Note: the PDK is modified. The flow below ran on ASAP7 with modified .lib files, in which the cells' delays, pin capacitances and power were randomly rescaled. The results are therefore not those of the original ASAP7. The other PDK files (.lef, .gds, wire RC) are unchanged.

### src/rtl/product_hex_scanner_pkg.sv
// Shared definitions for the product hex scanner: FSM state type,
// segment encoding table and blank pattern.
package disp_pkg;

    // Scanner FSM states; encodings fixed so they match legacy probes.
    typedef enum logic [1:0] {
        ST_IDLE = 2'd0,
        ST_GAP  = 2'd1,
        ST_SHOW = 2'd2
    } state_t;

    // All segments dark.
    localparam logic [6:0] SEG_OFF = 7'h00;

    // Hex digit to {g,f,e,d,c,b,a}, active high; entry n is digit n.
    localparam logic [15:0][6:0] SEG_TABLE = {
        7'h71, // F
        7'h79, // E
        7'h5E, // d
        7'h39, // C
        7'h7C, // b
        7'h77, // A
        7'h6F, // 9
        7'h7F, // 8
        7'h07, // 7
        7'h7D, // 6
        7'h6D, // 5
        7'h66, // 4
        7'h4F, // 3
        7'h5B, // 2
        7'h06, // 1
        7'h3F  // 0
    };

endpackage

### src/rtl/product_hex_scanner_hex_to_seg.sv
// Combinational 4-bit hex to 7-segment decoder driven by the shared table.
module hex_to_seg
    import disp_pkg::*;
(
    input  logic [3:0] nibble,
    output logic [6:0] seg
);

    // Table lookup of the segment pattern for one hex digit.
    always_comb begin
        seg = SEG_TABLE[nibble];
    end

endmodule

### src/rtl/product_hex_scanner.sv
// Four-digit multiplexed hex display of a captured 16-bit product.
// Each digit slot is TICK_DIV cycles, the first BLANK_CYCLES of which are
// dark; the MSD is scanned first and carries the frame-marker decimal point.
module product_hex_scanner
    import disp_pkg::*;
#(
    parameter int unsigned TICK_DIV     = 1000,
    parameter int unsigned BLANK_CYCLES = 50,
    parameter int unsigned LZ_BLANK     = 1
)
(
    input  logic        clk,
    input  logic        reset,
    input  logic [15:0] result,
    input  logic        result_valid,
    input  logic        hold,
    output logic [6:0]  seg,
    output logic        dp,
    output logic [1:0]  digit_idx
);

    localparam logic [15:0] CNT_LAST  = 16'(TICK_DIV - 1);
    localparam logic [15:0] GAP_LAST  = 16'(BLANK_CYCLES - 1);

    state_t      state;
    logic [15:0] cap;
    logic [15:0] cnt;
    logic [1:0]  idx;

    logic [3:0]  nibble;
    logic        lead_zero;
    logic [6:0]  dec_seg;

    logic [6:0]  seg_next;
    logic        dp_next;
    logic [1:0]  digit_idx_next;

    hex_to_seg u_hex_to_seg (
        .nibble (nibble),
        .seg    (dec_seg)
    );

    // Scan FSM, slot counter, digit index and product capture.
    always_ff @(posedge clk) begin
        if (reset) begin
            state <= ST_IDLE;
            cap   <= '0;
            cnt   <= '0;
            idx   <= '0;
        end else if (result_valid) begin
            // A new product restarts the frame at the MSD, overriding hold.
            cap   <= result;
            state <= ST_GAP;
            idx   <= 2'd3;
            cnt   <= '0;
        end else if (!hold) begin
            case (state)
                ST_GAP: begin
                    cnt <= cnt + 16'd1;
                    if (cnt == GAP_LAST) begin
                        state <= ST_SHOW;
                    end
                end
                ST_SHOW: begin
                    if (cnt == CNT_LAST) begin
                        cnt   <= '0;
                        idx   <= idx - 2'd1;
                        state <= ST_GAP;
                    end else begin
                        cnt <= cnt + 16'd1;
                    end
                end
                default: begin
                    state <= ST_IDLE;
                end
            endcase
        end
    end

    // Select the active nibble and detect whether it is a leading zero.
    always_comb begin
        nibble    = cap[3:0];
        lead_zero = 1'b0;
        case (idx)
            2'd3: begin
                nibble    = cap[15:12];
                lead_zero = (cap[15:12] == 4'h0);
            end
            2'd2: begin
                nibble    = cap[11:8];
                lead_zero = (cap[15:8] == 8'h00);
            end
            2'd1: begin
                nibble    = cap[7:4];
                lead_zero = (cap[15:4] == 12'h000);
            end
            default: begin
                nibble    = cap[3:0];
                lead_zero = 1'b0;
            end
        endcase
    end

    // Next display values from the current state, counter, index and capture.
    always_comb begin
        seg_next       = SEG_OFF;
        dp_next        = 1'b0;
        digit_idx_next = idx;
        case (state)
            ST_IDLE: begin
                digit_idx_next = 2'd0;
            end
            ST_SHOW: begin
                if ((LZ_BLANK != 0) && lead_zero) begin
                    seg_next = SEG_OFF;
                end else begin
                    seg_next = dec_seg;
                end
                dp_next = (idx == 2'd3);
            end
            default: begin
                seg_next = SEG_OFF;
            end
        endcase
    end

    // Output registers; while held the state is frozen so they stay constant.
    always_ff @(posedge clk) begin
        if (reset) begin
            seg       <= SEG_OFF;
            dp        <= 1'b0;
            digit_idx <= 2'd0;
        end else begin
            seg       <= seg_next;
            dp        <= dp_next;
            digit_idx <= digit_idx_next;
        end
    end

endmodule

### config.mk
export PLATFORM = asap7
export DESIGN_NAME = product_hex_scanner
export DESIGN_NICKNAME = d
export VERILOG_FILES = /design/src/rtl/product_hex_scanner_pkg.sv /design/src/rtl/product_hex_scanner_hex_to_seg.sv /design/src/rtl/product_hex_scanner.sv
export SDC_FILE = /design/constraint.sdc
export NUM_CORES = 1
export LEC_CHECK = 0
export ABC_AREA = 1
export BC_NLDM_LIB_FILES = /design/modified/asap7sc7p5t_AO_RVT_FF_nldm_211120.lib /design/modified/asap7sc7p5t_INVBUF_RVT_FF_nldm_220122.lib /design/modified/asap7sc7p5t_OA_RVT_FF_nldm_211120.lib /design/modified/asap7sc7p5t_SIMPLE_RVT_FF_nldm_211120.lib /design/modified/asap7sc7p5t_SEQ_RVT_FF_nldm_220123.lib
export BUFFER_PORTS_ARGS = -buffer_cell BUFx4_ASAP7_75t_R
export CAP_MARGIN = 5
export CORE_MARGIN = 3
export CORE_UTILIZATION = 55
export CORNER = BC
export DETAILED_ROUTE_END_ITERATION = 7
export PLACE_DENSITY = 0.84
export SETUP_SLACK_MARGIN = 2.0
export SYNTH_ARGS = -nofsm -noshare
export SYNTH_HDL_FRONTEND = slang
export SYNTH_HIERARCHICAL = 1
export SYNTH_MINIMUM_KEEP_SIZE = 0
export SYNTH_SLANG_ARGS = --single-unit
### constraint.sdc
# times in ps, capacitances in fF
create_clock -name clk -period 360 [get_ports clk]
set_clock_uncertainty 20 [all_clocks]
set_input_delay 18 -clock clk [delete_from_list [all_inputs] [get_ports clk]]
set_output_delay 18 -clock clk [all_outputs]
set_load 0.5 [all_outputs]
### asap7_excerpts/config.mk
# Excerpt of asap7/config.mk
# The design's config.mk overrides what is set with ?=.
export DONT_USE_CELLS          = *x1p*_ASAP7* *xp*_ASAP7*
export DONT_USE_CELLS          += SDF* ICG*
export PLACE_DENSITY ?= 0.60
export MIN_ROUTING_LAYER       ?= M2
export MIN_CLK_ROUTING_LAYER   ?= M4
export MAX_ROUTING_LAYER       ?= M7
### asap7_excerpts/tech.lef
# Excerpt of asap7/lef/asap7_tech_1x_201209.lef
LAYER M2
  TYPE ROUTING ;
  DIRECTION HORIZONTAL ;
  WIDTH 0.018 ;
  PITCH 0.045 0.036 ;
END M2
LAYER M3
  TYPE ROUTING ;
  DIRECTION VERTICAL ;
  PITCH 0.036 ;
  WIDTH 0.018 ;
END M3
LAYER M4
  TYPE ROUTING ;
  DIRECTION HORIZONTAL ;
  PITCH 0.048 ;
  WIDTH 0.024 ;
END M4
LAYER M5
  TYPE ROUTING ;
  DIRECTION VERTICAL ;
  PITCH 0.048 ;
  WIDTH 0.024 ;
END M5
LAYER M6
  TYPE ROUTING ;
  DIRECTION HORIZONTAL ;
  PITCH 0.064 ;
  WIDTH 0.032 ;
END M6
LAYER M7
  TYPE ROUTING ;
  DIRECTION VERTICAL ;
  PITCH 0.064 ;
  WIDTH 0.032 ;
  TYPE ROUTING ;
  DIRECTION VERTICAL ;
END M7
# Excerpt of asap7/lef/asap7sc7p5t_28_R_1x_220121a.lef
SITE asap7sc7p5t
  CLASS CORE ;
  SIZE 0.054 BY 0.270 ;
END asap7sc7p5t
### asap7_excerpts/setRC.tcl
# Excerpt of asap7/setRC.tcl
# Resistance in kohm and capacitance in fF, per um of wire. Final timing uses extracted values instead.
set_layer_rc -layer M2 -resistance 4.62311E-02 -capacitance 1.84542E-01
set_layer_rc -layer M3 -resistance 3.63251E-02 -capacitance 1.53955E-01
set_layer_rc -layer M4 -resistance 2.03083E-02 -capacitance 1.89434E-01
set_layer_rc -layer M5 -resistance 1.93005E-02 -capacitance 1.71593E-01
set_layer_rc -layer M6 -resistance 1.18619E-02 -capacitance 1.76146E-01
set_layer_rc -layer M7 -resistance 1.25311E-02 -capacitance 1.47030E-01
set_wire_rc -signal -resistance 3.23151E-02 -capacitance 1.73323E-01
set_wire_rc -clock -resistance 5.13971E-02 -capacitance 1.44549E-01
### asap7_excerpts/modified/cells.lib
/* modified .lib (not the original values) */
/* Excerpt of the modified library that the flow read. It holds, for a selection of cell families,
   the type with the most total area after synthesis of run 1. Some cells of the worst setup path
   after layout of run 1 are included. Delay tables are given for some arcs of that path, cut to the
   rows and columns near its slews and loads. The other tables are samples, cut to their first index
   points. Units and nominal conditions, the same in each file, are given once. Other cells,
   attributes and tables are omitted. */
/* /design/modified/asap7sc7p5t_AO_RVT_FF_nldm_211120.lib (modified) */
library (asap7sc7p5t_AO_RVT_FF_nldm_211120) {
  delay_model : table_lookup;
  capacitive_load_unit (1,ff);
  leakage_power_unit : "1pW";
  time_unit : "1ps";
  voltage_unit : "1V";
  nom_voltage : 0.77;
  lu_table_template (delay_template_7x7_x1) {
    variable_1 : input_net_transition;
    variable_2 : total_output_net_capacitance;
  }
  cell (AOI21x1_ASAP7_75t_R) {
    area : 0.11664;
    leakage_power () {
      value : 67.8658;
    }
    pin (Y) {
      direction : output;
      function : "(!A1 * !B) + (!A2 * !B)";
      timing () {
        related_pin : "A1";
        timing_sense : negative_unate;
        timing_type : combinational;
        cell_rise (delay_template_7x7_x1) {
          index_1 ("5, 10, 20");
          index_2 ("0.36, 0.72");
          values ( \
            "9.48934, 11.1369", \
            "10.9843, 12.8159", \
            "13.0296, 15.1386" \
          );
        }
      }
    }
    pin (A1) {
      direction : input;
      capacitance : 0.94224;
    }
    pin (A2) {
      direction : input;
      capacitance : 0.828225;
    }
    pin (B) {
      direction : input;
      capacitance : 0.943631;
    }
  }
}
/* /design/modified/asap7sc7p5t_INVBUF_RVT_FF_nldm_220122.lib (modified) */
library (asap7sc7p5t_INVBUF_RVT_FF_nldm_211120) {
  lu_table_template (delay_template_7x7_x1) {
    variable_1 : input_net_transition;
    variable_2 : total_output_net_capacitance;
  }
  cell (BUFx2_ASAP7_75t_R) {
    area : 0.0729;
    leakage_power () {
      value : 49.5778;
    }
    pin (Y) {
      direction : output;
      function : "A";
      timing () {
        related_pin : "A";
        timing_sense : positive_unate;
        timing_type : combinational;
        cell_rise (delay_template_7x7_x1) {
          index_1 ("5, 10, 20");
          index_2 ("1.44, 2.88, 5.76");
          values ( \
            "14.7579, 17.4177, 22.1339", \
            "16.5312, 19.1842, 23.9033", \
            "19.6739, 22.3102, 27.0174" \
          );
        }
      }
    }
    pin (A) {
      direction : input;
      capacitance : 0.386618;
    }
  }
  cell (INVx1_ASAP7_75t_R) {
    area : 0.04374;
    leakage_power () {
      value : 27.7238;
    }
    pin (Y) {
      direction : output;
      function : "!A";
    }
    pin (A) {
      direction : input;
      capacitance : 0.594833;
    }
  }
  cell (INVx4_ASAP7_75t_R) {
    area : 0.08748;
    pin (Y) {
      direction : output;
      function : "!A";
      timing () {
        related_pin : "A";
        timing_sense : negative_unate;
        timing_type : combinational;
        cell_fall (delay_template_7x7_x1) {
          index_1 ("10, 20, 40");
          index_2 ("2.88, 5.76");
          values ( \
            "9.1339, 12.6073", \
            "11.4795, 16.0105", \
            "14.3635, 20.4845" \
          );
        }
      }
    }
    pin (A) {
      direction : input;
      capacitance : 2.25617;
    }
  }
}
/* /design/modified/asap7sc7p5t_OA_RVT_FF_nldm_211120.lib (modified) */
library (asap7sc7p5t_OA_RVT_FF_nldm_211120) {
  lu_table_template (delay_template_7x7_x1) {
    variable_1 : input_net_transition;
    variable_2 : total_output_net_capacitance;
  }
  power_lut_template (power_template_7x7_x1) {
    variable_1 : input_transition_time;
    variable_2 : total_output_net_capacitance;
  }
  cell (OA21x2_ASAP7_75t_R) {
    area : 0.10206;
    leakage_power () {
      value : 67.484;
    }
    pin (Y) {
      direction : output;
      function : "(A1 * B) + (A2 * B)";
      internal_power () {
        related_pin : "B";
        when : "(!A1 * A2)";
        rise_power (power_template_7x7_x1) {
          index_1 ("5, 10, 20");
          index_2 ("1.44, 2.88");
          values ( \
            "0.256476, 0.268345", \
            "0.249507, 0.260588", \
            "0.243889, 0.251819" \
          );
        }
      }
    }
    pin (A1) {
      direction : input;
      capacitance : 0.60599;
    }
    pin (A2) {
      direction : input;
      capacitance : 0.63552;
    }
    pin (B) {
      direction : input;
      capacitance : 0.623595;
    }
  }
  cell (OAI21x1_ASAP7_75t_R) {
    area : 0.11664;
    pin (Y) {
      direction : output;
      function : "(!A1 * !A2) + (!B)";
      timing () {
        related_pin : "A2";
        timing_sense : negative_unate;
        timing_type : combinational;
        cell_fall (delay_template_7x7_x1) {
          index_1 ("10, 20, 40");
          index_2 ("1.44, 2.88");
          values ( \
            "9.14025, 12.2416", \
            "10.7635, 14.1681", \
            "13.1206, 17.1494" \
          );
        }
      }
    }
    pin (A1) {
      direction : input;
      capacitance : 1.21443;
    }
    pin (A2) {
      direction : input;
      capacitance : 1.05734;
    }
    pin (B) {
      direction : input;
      capacitance : 1.35131;
    }
  }
}
/* /design/modified/asap7sc7p5t_SIMPLE_RVT_FF_nldm_211120.lib (modified) */
library (asap7sc7p5t_SIMPLE_RVT_FF_nldm_250407) {
  lu_table_template (delay_template_7x7) {
    variable_1 : input_net_transition;
    variable_2 : total_output_net_capacitance;
  }
  power_lut_template (power_template_7x7) {
    variable_1 : input_transition_time;
    variable_2 : total_output_net_capacitance;
  }
  cell (AND2x2_ASAP7_75t_R) {
    area : 0.08748;
    pin (Y) {
      direction : output;
      function : "(A * B)";
      timing () {
        related_pin : "A";
        timing_sense : positive_unate;
        timing_type : combinational;
        cell_fall (delay_template_7x7) {
          index_1 ("40, 80, 160");
          index_2 ("1.44, 2.88");
          values ( \
            "36.87, 40.3347", \
            "47.8338, 51.5877", \
            "63.6556, 67.8329" \
          );
        }
      }
    }
    pin (A) {
      direction : input;
      capacitance : 0.475043;
    }
    pin (B) {
      direction : input;
      capacitance : 0.484689;
    }
  }
  cell (AND3x1_ASAP7_75t_R) {
    area : 0.08748;
    cell_leakage_power : 44.4928;
    leakage_power () {
      value : 44.4928;
    }
    pin (Y) {
      direction : output;
      function : "(A * B * C)";
    }
    pin (A) {
      direction : input;
      capacitance : 0.54879;
    }
    pin (B) {
      direction : input;
      capacitance : 0.514455;
    }
    pin (C) {
      direction : input;
      capacitance : 0.54215;
    }
  }
  cell (MAJx2_ASAP7_75t_R) {
    area : 0.13122;
    cell_leakage_power : 82.0775;
    leakage_power () {
      value : 82.0775;
    }
    pin (Y) {
      direction : output;
      function : "(A * B) + (A * C) + (B * C)";
      timing () {
        related_pin : "A";
        timing_sense : positive_unate;
        timing_type : combinational;
        cell_rise (delay_template_7x7) {
          index_1 ("5, 10, 20");
          index_2 ("1.44, 2.88");
          values ( \
            "19.2577, 22.2371", \
            "20.9314, 23.9062", \
            "24.2422, 27.2082" \
          );
        }
      }
    }
    pin (A) {
      direction : input;
      capacitance : 0.580878;
    }
    pin (B) {
      direction : input;
      capacitance : 1.10062;
    }
    pin (C) {
      direction : input;
      capacitance : 0.947813;
    }
  }
  cell (NAND2x1_ASAP7_75t_R) {
    area : 0.08748;
    cell_leakage_power : 44.5439;
    leakage_power () {
      value : 44.5439;
    }
    pin (Y) {
      direction : output;
      function : "(!A) + (!B)";
      internal_power () {
        related_pin : "B";
        rise_power (power_template_7x7) {
          index_1 ("5, 10");
          index_2 ("0.72, 1.44, 2.88");
          values ( \
            "0.305611, 0.334131, 0.360227", \
            "0.278735, 0.303479, 0.332261" \
          );
        }
      }
    }
    pin (A) {
      direction : input;
      capacitance : 0.820025;
    }
    pin (B) {
      direction : input;
      capacitance : 0.821218;
    }
  }
  cell (NAND2x2_ASAP7_75t_R) {
    area : 0.1458;
    pin (Y) {
      direction : output;
      function : "(!A) + (!B)";
      timing () {
        related_pin : "A";
        timing_sense : negative_unate;
        timing_type : combinational;
        cell_rise (delay_template_7x7) {
          index_1 ("40, 80, 160");
          index_2 ("2.88, 5.76");
          values ( \
            "25.1578, 32.0749", \
            "34.2492, 43.3425", \
            "47.8949, 59.8489" \
          );
        }
      }
    }
    pin (A) {
      direction : input;
      capacitance : 1.59531;
    }
    pin (B) {
      direction : input;
      capacitance : 1.68854;
    }
  }
  cell (NOR2x1_ASAP7_75t_R) {
    area : 0.08748;
    cell_leakage_power : 39.9094;
    leakage_power () {
      value : 39.9094;
    }
    pin (Y) {
      direction : output;
      function : "(!A * !B)";
      timing () {
        related_pin : "A";
        timing_sense : negative_unate;
        timing_type : combinational;
        cell_fall (delay_template_7x7) {
          index_1 ("20, 40, 80");
          index_2 ("2.88, 5.76");
          values ( \
            "23.8063, 33.4276", \
            "30.8037, 42.2542", \
            "40.1812, 55.2042" \
          );
        }
      }
    }
    pin (A) {
      direction : input;
      capacitance : 0.91513;
    }
    pin (B) {
      direction : input;
      capacitance : 0.92752;
    }
  }
  cell (OR4x1_ASAP7_75t_R) {
    area : 0.10206;
    cell_leakage_power : 42.3399;
    leakage_power () {
      value : 42.3399;
    }
    pin (Y) {
      direction : output;
      function : "(A) + (B) + (C) + (D)";
      timing () {
        related_pin : "D";
        timing_sense : positive_unate;
        timing_type : combinational;
        cell_fall (delay_template_7x7) {
          index_1 ("5, 10, 20");
          index_2 ("2.88, 5.76, 11.52");
          values ( \
            "33.3927, 41.3956, 55.6546", \
            "34.1885, 42.1906, 56.4491", \
            "35.7175, 43.7051, 57.9796" \
          );
        }
      }
    }
    pin (A) {
      direction : input;
      capacitance : 0.65693;
    }
    pin (B) {
      direction : input;
      capacitance : 0.613645;
    }
    pin (C) {
      direction : input;
      capacitance : 0.612334;
    }
    pin (D) {
      direction : input;
      capacitance : 0.630443;
    }
  }
  cell (XOR2x2_ASAP7_75t_R) {
    area : 0.16038;
    cell_leakage_power : 105.672;
    leakage_power () {
      value : 105.672;
    }
    pin (Y) {
      direction : output;
      function : "(A * !B) + (!A * B)";
      timing () {
        related_pin : "A";
        timing_sense : non_unate;
        timing_type : combinational;
        cell_rise (delay_template_7x7) {
          index_1 ("5, 10");
          index_2 ("1.44, 2.88");
          values ( \
            "27.2262, 30.2733", \
            "28.9557, 32.0076" \
          );
        }
      }
    }
    pin (A) {
      direction : input;
      capacitance : 0.667203;
    }
    pin (B) {
      direction : input;
      capacitance : 0.724766;
    }
  }
}
/* /design/modified/asap7sc7p5t_SEQ_RVT_FF_nldm_220123.lib (modified) */
library (asap7sc7p5t_SEQ_RVT_FF_nldm_220123) {
  lu_table_template (delay_template_7x7) {
    variable_1 : input_net_transition;
    variable_2 : total_output_net_capacitance;
  }
  power_lut_template (passive_power_template_7x1) {
    variable_1 : input_transition_time;
  }
  cell (DFFHQNx1_ASAP7_75t_R) {
    area : 0.2916;
    leakage_power () {
      value : 114.53;
    }
    pin (QN) {
      direction : output;
      function : "IQN";
      timing () {
        related_pin : "CLK";
        timing_sense : non_unate;
        timing_type : rising_edge;
        cell_rise (delay_template_7x7) {
          index_1 ("20, 40");
          index_2 ("2.88, 5.76");
          values ( \
            "58.3384, 69.736", \
            "62.9759, 74.3721" \
          );
        }
      }
    }
    pin (CLK) {
      direction : input;
      capacitance : 0.443708;
      internal_power () {
        when : "(!D * !QN)";
        fall_power (passive_power_template_7x1) {
          index_1 ("5, 10, 20");
          values ( \
            "0.744537, 0.738527, 0.733178" \
          );
        }
      }
    }
    pin (D) {
      direction : input;
      capacitance : 0.528147;
    }
    ff (IQN,IQNN) {
      clocked_on : "CLK";
      next_state : "!D";
    }
  }
}
(results with the modified .lib)
Cells and area after synthesis of run 1, for the excerpt's cell types
{"lib_cell": "DFFHQNx1", "count": 46, "area_um2": 13.414}
{"lib_cell": "OA21x2", "count": 37, "area_um2": 3.776}
{"lib_cell": "OAI21x1", "count": 31, "area_um2": 3.616}
{"lib_cell": "NAND2x1", "count": 40, "area_um2": 3.499}
{"lib_cell": "NOR2x1", "count": 35, "area_um2": 3.062}
{"lib_cell": "INVx1", "count": 56, "area_um2": 2.449}
{"lib_cell": "AND3x1", "count": 20, "area_um2": 1.750}
{"lib_cell": "BUFx2", "count": 11, "area_um2": 0.802}
{"lib_cell": "OR4x1", "count": 7, "area_um2": 0.714}
{"lib_cell": "AOI21x1", "count": 6, "area_um2": 0.700}
{"lib_cell": "AND2x2", "count": 7, "area_um2": 0.612}
{"lib_cell": "NAND2x2", "count": 4, "area_um2": 0.583}
{"lib_cell": "XOR2x2", "count": 1, "area_um2": 0.160}
{"lib_cell": "MAJx2", "count": 1, "area_um2": 0.131}
{"lib_cell": "INVx4", "count": 1, "area_um2": 0.087}
{"lib_cell": "other types (21)", "count": 53, "area_um2": 6.240}
{"lib_cell": "all cells", "count": 356, "area_um2": 41.597}

Worst setup path after layout of run 1, arc by arc
With extracted wires. A load is pins plus wire; the timer also models wire resistance, so a delay can differ from the table's value at that load.
{"block": "layout_path_start", "path_type": "register to register", "launch_clock_arrival_ps": 45.0}
{"lib_cell": "DFFHQNx1", "pins": "CLK->QN", "edges": "rise->rise", "wire_delay_in_ps": 0.0, "input_slew_ps": 35.1, "fanout": 6, "output_load_fF": 4.21, "arc_delay_ps": 67.0}
{"lib_cell": "NOR2x1", "pins": "A->Y", "edges": "rise->fall", "wire_delay_in_ps": 0.3, "input_slew_ps": 43.0, "fanout": 6, "output_load_fF": 4.19, "arc_delay_ps": 36.6}
{"lib_cell": "AND2x2", "pins": "A->Y", "edges": "fall->fall", "wire_delay_in_ps": 0.3, "input_slew_ps": 45.8, "fanout": 1, "output_load_fF": 0.75, "arc_delay_ps": 36.8}
{"lib_cell": "OR4x1", "pins": "D->Y", "edges": "fall->fall", "wire_delay_in_ps": 0.1, "input_slew_ps": 10.1, "fanout": 8, "output_load_fF": 10.65, "arc_delay_ps": 53.4}
{"lib_cell": "NAND2x2", "pins": "A->Y", "edges": "fall->rise", "wire_delay_in_ps": 1.7, "input_slew_ps": 62.5, "fanout": 2, "output_load_fF": 3.26, "arc_delay_ps": 31.3}
{"lib_cell": "INVx4", "pins": "A->Y", "edges": "rise->fall", "wire_delay_in_ps": 0.3, "input_slew_ps": 33.9, "fanout": 2, "output_load_fF": 2.98, "arc_delay_ps": 13.6}
{"lib_cell": "NOR2x1", "pins": "B->Y", "edges": "fall->rise", "wire_delay_in_ps": 0.2, "input_slew_ps": 17.3, "fanout": 1, "output_load_fF": 1.15, "arc_delay_ps": 14.3}
{"lib_cell": "OAI21x1", "pins": "A2->Y", "edges": "rise->fall", "wire_delay_in_ps": 0.1, "input_slew_ps": 24.8, "fanout": 1, "output_load_fF": 1.73, "arc_delay_ps": 12.0}
{"lib_cell": "NAND2x2", "pins": "B->Y", "edges": "fall->rise", "wire_delay_in_ps": 0.1, "input_slew_ps": 27.9, "fanout": 1, "output_load_fF": 0.62, "arc_delay_ps": 12.5}
{"lib_cell": "INVx1", "pins": "A->Y", "edges": "rise->fall", "wire_delay_in_ps": 0.0, "input_slew_ps": 13.5, "fanout": 1, "output_load_fF": 0.95, "arc_delay_ps": 11.5}
{"lib_cell": "NOR2x1", "pins": "A->Y", "edges": "fall->rise", "wire_delay_in_ps": 0.0, "input_slew_ps": 13.3, "fanout": 1, "output_load_fF": 0.60, "arc_delay_ps": 11.6}
{"block": "layout_path_end", "arrival_time_ps": 348.7, "t_required_ps": 369.6, "setup_slack_ps": 20.9}

(results with the modified .lib)
==> results of run 1 <==
-- worst paths after layout --
| kind | start | end | slack, ps | cells past startpoint |
|---|---|---|---|---|
| worst min register to register | cnt[5] | cnt[5] | 46 | 1 |
| worst min-delay path | reset | idx[0] | 3 | 5 |
| worst max register to register | idx[0] | seg[0] | 21 | 10 |
| worst max-delay path | idx[0] | seg[0] | 21 | 10 |
-- layout make-up --
class	count	area, um2	area share [%]
clock buffer	8	1.39	2.77
tap	62	1.81	3.62
multi-input combinational	221	22.7	45.4
timing repair buffer	87	7.25	14.5
inverter	69	3.47	6.94
sequential	46	13.4	26.8
-- cells by family (layout without fill, tap and decap cells) --
group	Yosys count	count (layout)	share of synthesized area, %
AOI/OAI and AO/OA	81	81	21.9
adders and majority gates	1	1	0.315
buffers and inverters	89	164	13.2
DFF	46	46	32.2
xor gates and xnor gates	1	1	0.386
and+or+nand+nor	138	138	31.9
-- stage by stage --
step           setup slack (ps)  cells  util, %  hold WS [ps]  area, um2
2_1_floorplan              60.0    356        -         -7.34       41.6
3_3_place_gp               40.8    431     61.8          15.1       44.7
3_5_place_dp               32.3    431     61.8          14.9       44.7
4_1_cts                    22.4    493     69.2          2.94       50.0
5_1_grt                    12.0    493     69.2          3.69       50.0
6_report                   20.9    493     69.2          3.06       50.0
-- per-layer routing --
metal	wire (um)	vias to the layer above	share of wire (%)
M1	-	1264	-
M2	295	1507	39
M3	380	125	51
M4	44	22	5.9
M5	32	0	4.3
M6	0	0	0
M7	0	-	0
-- cells in the final DEF, fill, tap and decap left out, types with 2 or more instances in the layout --
master and n:
NAND2x1 40, AND2x2 7, NOR2x1 35, OA21x2 37, NAND2x2 4, INVx2 6
NOR2x2 6, OR5x1 2, OR3x1 2, BUFx24 2, BUFx3 4, OR2x2 8
OA211x2 2, INVx1 56, BUFx4 29, INVx3 4, NAND3x1 2, OAI21x1 31
AOI211x1 2, AOI21x1 6, OR4x1 7, NOR3x1 4, AND3x1 20, DFFHQNx1 46
BUFx2 59
-- worst register-to-register path: cells and delay by family (launching register included) --
kind,cells,stage delay (ps)
flip-flops,1,67
AO/OA/AOI/OAI,1,12
buffers and inverters,2,25
AND/OR/NAND/NOR,7,199
-- timing repair --
action	CTS	global route
setup endpoints to repair	0	0
hold endpoints to repair	19	0
hold buffers	54	0
-- power by group through the flow --
| stage | sequential, mW | combinational, mW | clock (mW) |
|---|---|---|---|
| 5_1_grt | 0.206 | 0.118 | 0.180 |
| 4_1_cts | 0.205 | 0.112 | 0.176 |
| 3_3_place_gp | 0.212 | 0.0971 | 0 |
| 6_report | 0.205 | 0.113 | 0.176 |
| 3_5_place_dp | 0.212 | 0.0978 | 0 |
| 2_1_floorplan | 0.211 | 0.0905 | 0 |
-- registers in the layout, indices dropped and copies added (netlist names) --
signal     cells
state          2
cnt           16
digit_idx      2
idx            2
cap           16
seg            7
dp             1
==> flow_metrics.tcl, run 1 <==
set metrics [dict create \
    status "completed" \
    drt_first_iter_violations 37 \
    start_util_pct 57.5 \
    clockBufferDepth 2 \
    gp_congestion 0.586 \
    clk_pin_slew_worst_paths_ps 35 \
    die_w_um 14.7 \
    track_usage_pct 4.31 \
    crit_type "flop to flop" \
    start_kind "flop" \
    cts_tree "built" \
    synthCells 356 \
    rsz0062_at_grt "no" \
    synth_seq_cells 46 \
    area_growth_pct 20.2 \
    crit_slowest_cell "DFFHQNx1" \
    leakage_nw 20.6 \
    p_switching_mw 0.113 \
    grt_pass1_vias 2851 \
    peakVddDrop_mv 3.57 \
    netSwitchingFraction_pct 22.8 \
    routed_wl_um 752 \
    finalCriticalPeriod_ps 339 \
    grt_pass1_wl_um 1260 \
    fmax_mhz 2950 \
    syn_area_per_cell_um2 0.117 \
    fin_nets 450 \
    p_int_mw 0.381 \
    m2_usage_pct 9.46 \
    syn_area_um2 41.6 \
    ant_nets 0 \
    p_seq_share_pct 41.5 \
    fp-row-count 31 \
    die_area_um2 216 \
    viasPerCell 5.92 \
    synth_top_area_cell "DFFHQNx1" \
    crit_top_cell "NOR2x1" \
    crit_family "simple AND/OR/NAND/NOR gates" \
    async_flop_share_pct 0 \
    synth_top_cell_area_share_pct 32.2 \
    pwr-share-comb_pct 22.9 \
    post_drt_wl_per_cell_um 1.53 \
    worstPathRequired_ps 370 \
    synth_cell_type_count 36 \
    grtUsagem4_pct 1.01 \
    cts_sinks 46 \
    htree_levels 2 \
    ioPinCount 30 \
    die_y_um 14.7 \
    cp_slowest_stage_delay_ps 67 \
    synth.top_cells.by_area "DFFHQNx1 32%, OA21x2 9.1%, OAI21x1 8.7%" \
    synthTopCellsByCount "56 x INVx1, 46 x DFFHQNx1, 40 x NAND2x1" \
    maxCapViolations 0 \
    worstPathArrival_ps 349 \
    cts_setup_buffers 0 \
    fill_cells 350 \
    finalSetupViolCount 0 \
    m3_usage_pct 8.97 \
    fin_crit_sh_pct 94.2 \
    holdCritPathClass "input port to flop" \
    dp_hpwl_um 557 \
    grt_overflow 0 \
    cts_buffers 5 \
    io_buffers 29 \
    synth_ff_type "DFFHQNx1" \
    cts-root-buf "BUFx2" \
    gr-max-usage-layer "M2" \
    crit_buf_inv 2 \
    drt_pass1_iterations 3 \
    finalHoldViolations 0 \
    ys_warn_count 33 \
    postSynthNetCount 376 \
    slew_headroom_pct 52.3 \
    critical_path.endpoint_type "flop" \
    worstMarginPinSlew_ps 153 \
    grt_max_degree 23 \
    power_frac_clock_pct 35.5 \
    p_total_mw 0.494 \
    drive_above_1_share_pct 40.6 \
    clkLatencyLatePin_ps 46 \
    power_density_mw_per_mm2 9880 \
    dr_total_vias 2918 \
    synth_most_common_cell "INVx1" \
    ys_seq_area_share_pct 32.2 \
    crit_chain "NOR2x1 > AND2x2 > OR4x1 > NAND2x2 > INVx4 > NOR2x1 > OAI21x1 > NAND2x2 > INVx1 > NOR2x1" \
    slew_viol_final 0 \
    fin_setup_tns_ps 0 \
    core-area_um2 72.3 \
    antenna_cells 0 \
    worst-path-max-fanout 8 \
    cts_resized 0 \
    route.detailed.drc 0 \
]
(Power assumes the default switching activity.)
==> run 2, diff against run 1 <==
--- a/config.mk
+++ b/config.mk
@@ -13,7 +13,7 @@
 export CORE_UTILIZATION = 55
 export CORNER = BC
 export DETAILED_ROUTE_END_ITERATION = 7
-export PLACE_DENSITY = 0.84
+export PLACE_DENSITY = 0.86
 export SETUP_SLACK_MARGIN = 2.0
 export SYNTH_ARGS = -nofsm -noshare
 export SYNTH_HDL_FRONTEND = slang
(results with the modified .lib)
==> run 2 against run 1 <==
Cell count rose by 0.41%. Fmax is 0.28% lower. Largest power group unchanged. Via count is 0.86% higher. Final area is 1.1% lower. Critical path depth grew 1.
==> flow_metrics.tcl, run 2 (synthesized netlist as in run 1, its figures left out) <==
set metrics [dict create \
    antenna_cells 0 \
    mostFrequentLayoutCells "60 x BUFx2, 56 x INVx1, 46 x DFFHQNx1" \
    fmax_mhz 2940 \
    cts-root-buf "BUFx2" \
    grt_max_degree 23 \
    fin_crit_sh_pct 94.5 \
    dr_total_vias 2943 \
    gp_congestion 0.561 \
    hp-start "result_valid" \
    grt_overflow 0 \
    fin_util_pct 68.4 \
    drt_pass1_iterations 4 \
    drt_first_iter_violations 60 \
    ioPinCount 30 \
    cp-startpoint "idx[0]" \
    leakage_nw 20.3 \
    multi_input_area_um2 22.7 \
    routed_wl_um 765 \
    start_util_pct 57.5 \
    holdCritPathClass "input port to flop" \
    reg_top3 "cap x16, cnt x16, seg x7" \
    core-area_um2 72.3 \
    netSwitchingFraction_pct 28.8 \
    slew_headroom_pct 71.3 \
    crit_type "flop to flop" \
    io_buffers 29 \
    worstPathArrival_ps 352 \
    dr_wl_m3_um 406 \
    track_usage_pct 4.38 \
    die_w_um 14.7 \
    rsz0062_at_grt "no" \
    fill_cells 367 \
    regArea_um2 13.4 \
    cts_resized 0 \
    start_kind "flop" \
    power_density_mw_per_mm2 8470 \
    status "completed" \
    finalCriticalPeriod_ps 340 \
    cts_buffers 5 \
    post_drt_wl_per_cell_um 1.55 \
    ant_nets 0 \
    dp_hpwl_um 572 \
    maxCapViolations 0 \
    cts_tree "built" \
    pwr-share-comb_pct 27.2 \
    clk_pin_slew_worst_paths_ps 39 \
    slew_viol_final 0 \
    route.detailed.drc 0 \
    viasPerCell 5.95 \
    worstMarginPinSlew_ps 91.9 \
    power_frac_clock_pct 23.9 \
    p_int_mw 0.298 \
    drive_above_1_share_pct 40.9 \
    htree_levels 2 \
    mostFrequentLayoutCell "BUFx2" \
    fin_setup_tns_ps 0 \
    finalSetupViolCount 0 \
    grt_pass1_vias 2910 \
    area_growth_pct 18.9 \
    grt_pass1_wl_um 1260 \
    fp-row-count 31 \
    die_y_um 14.7 \
    worstPathRequired_ps 372 \
    m4_length_um 32 \
    cts_sinks 46 \
    p_switching_mw 0.121 \
    critical_path.endpoint_type "flop" \
    finalHoldViolations 0 \
    peakVddDrop_mv 2.27 \
    reg2reg_from "idx[0]" \
    worst-path-max-fanout 11 \
    fin_nets 452 \
    clkLatencyLatePin_ps 48 \
    drt-m2-wl_um 287 \
    clockBufferDepth 2 \
    die_area_um2 216 \
    p_seq_share_pct 48.9 \
]
-- run 2: changes by cell type in the layout (fill, tap and decap cells not counted) --
cell    before  now
INVx4        1    2
INVx5        1    2
BUFx3        4    5
BUFx2       59   60
INVx6        0    1
BUFx24       2    0
BUFx6f       1    0
-- run 2: area by class of cell --
type | count | area share [%]
timing repair buffer | 89 | 15.0
clock inverter | 3 | 0.619
clock buffer | 5 | 0.737
tap | 62 | 3.66
inverter | 69 | 7.02
sequential | 46 | 27.1
multi-input combinational | 221 | 45.9
-- run 2: repair_timing --
action	CTS	global route
hold buffers	55	0
hold endpoints to repair	19	0
setup buffers	0	0
-- run 2: final timing paths --
check | endpoint | slack (ps) | cells after the start
worst min-delay path | idx[1] | 7 | 4
worst max register to register | seg[3] | 20 | 11
worst min register to register | cnt[5] | 46 | 1
worst max-delay path | seg[3] | 20 | 11
-- run 2: power groups by stage --
| stage | Clock [mW] | Sequential (mW) | Combinational (mW) |
|---|---|---|---|
| after floorplan | 0 | 0.211 | 0.0905 |
| after global placement | 0 | 0.212 | 0.0975 |
| after detailed placement | 0 | 0.212 | 0.0985 |
| after CTS | 0.0995 | 0.205 | 0.113 |
| after global routing | 0.105 | 0.205 | 0.119 |
| final | 0.100 | 0.205 | 0.114 |
-- run 2: worst max-delay path, stage by stage (launching register included) --
cell and delay, ps:
DFFHQNx1 57, BUFx3 26, INVx1 30, AND3x1 29, OR4x1 52, NAND2x2 31
INVx4 14, NOR2x2 15, OAI21x1 12, NAND2x2 11, INVx1 12, NOR2x1 12
-- run 2: metal layers --
metal | vias to the layer above | global-route usage (%) | share of wire (%)
M6 | 0 | 0 | 0
M5 | 0 | 1.72 | 5.1
M3 | 105 | 9.75 | 53
M2 | 1549 | 8.54 | 38
M7 | - | 0 | 0
M1 | 1268 | - | -
M4 | 21 | 1.01 | 4.2
-- run 2: stage by stage --
stage / instances / total power, mW / setup WS [ps] / area (um2) / hold slack (ps)
after floorplan: 356 / 0.302 / 60.0 / 41.6 / -7.34
after CTS: 495 / 0.418 / 24.6 / 49.5 / 2.30
after detailed placement: 432 / 0.310 / 35.4 / 44.8 / 15.0
after global routing: 495 / 0.430 / 8.49 / 49.5 / 2.48
after global placement: 432 / 0.309 / 40.7 / 44.8 / 14.8
final: 495 / 0.419 / 19.9 / 49.5 / 6.92
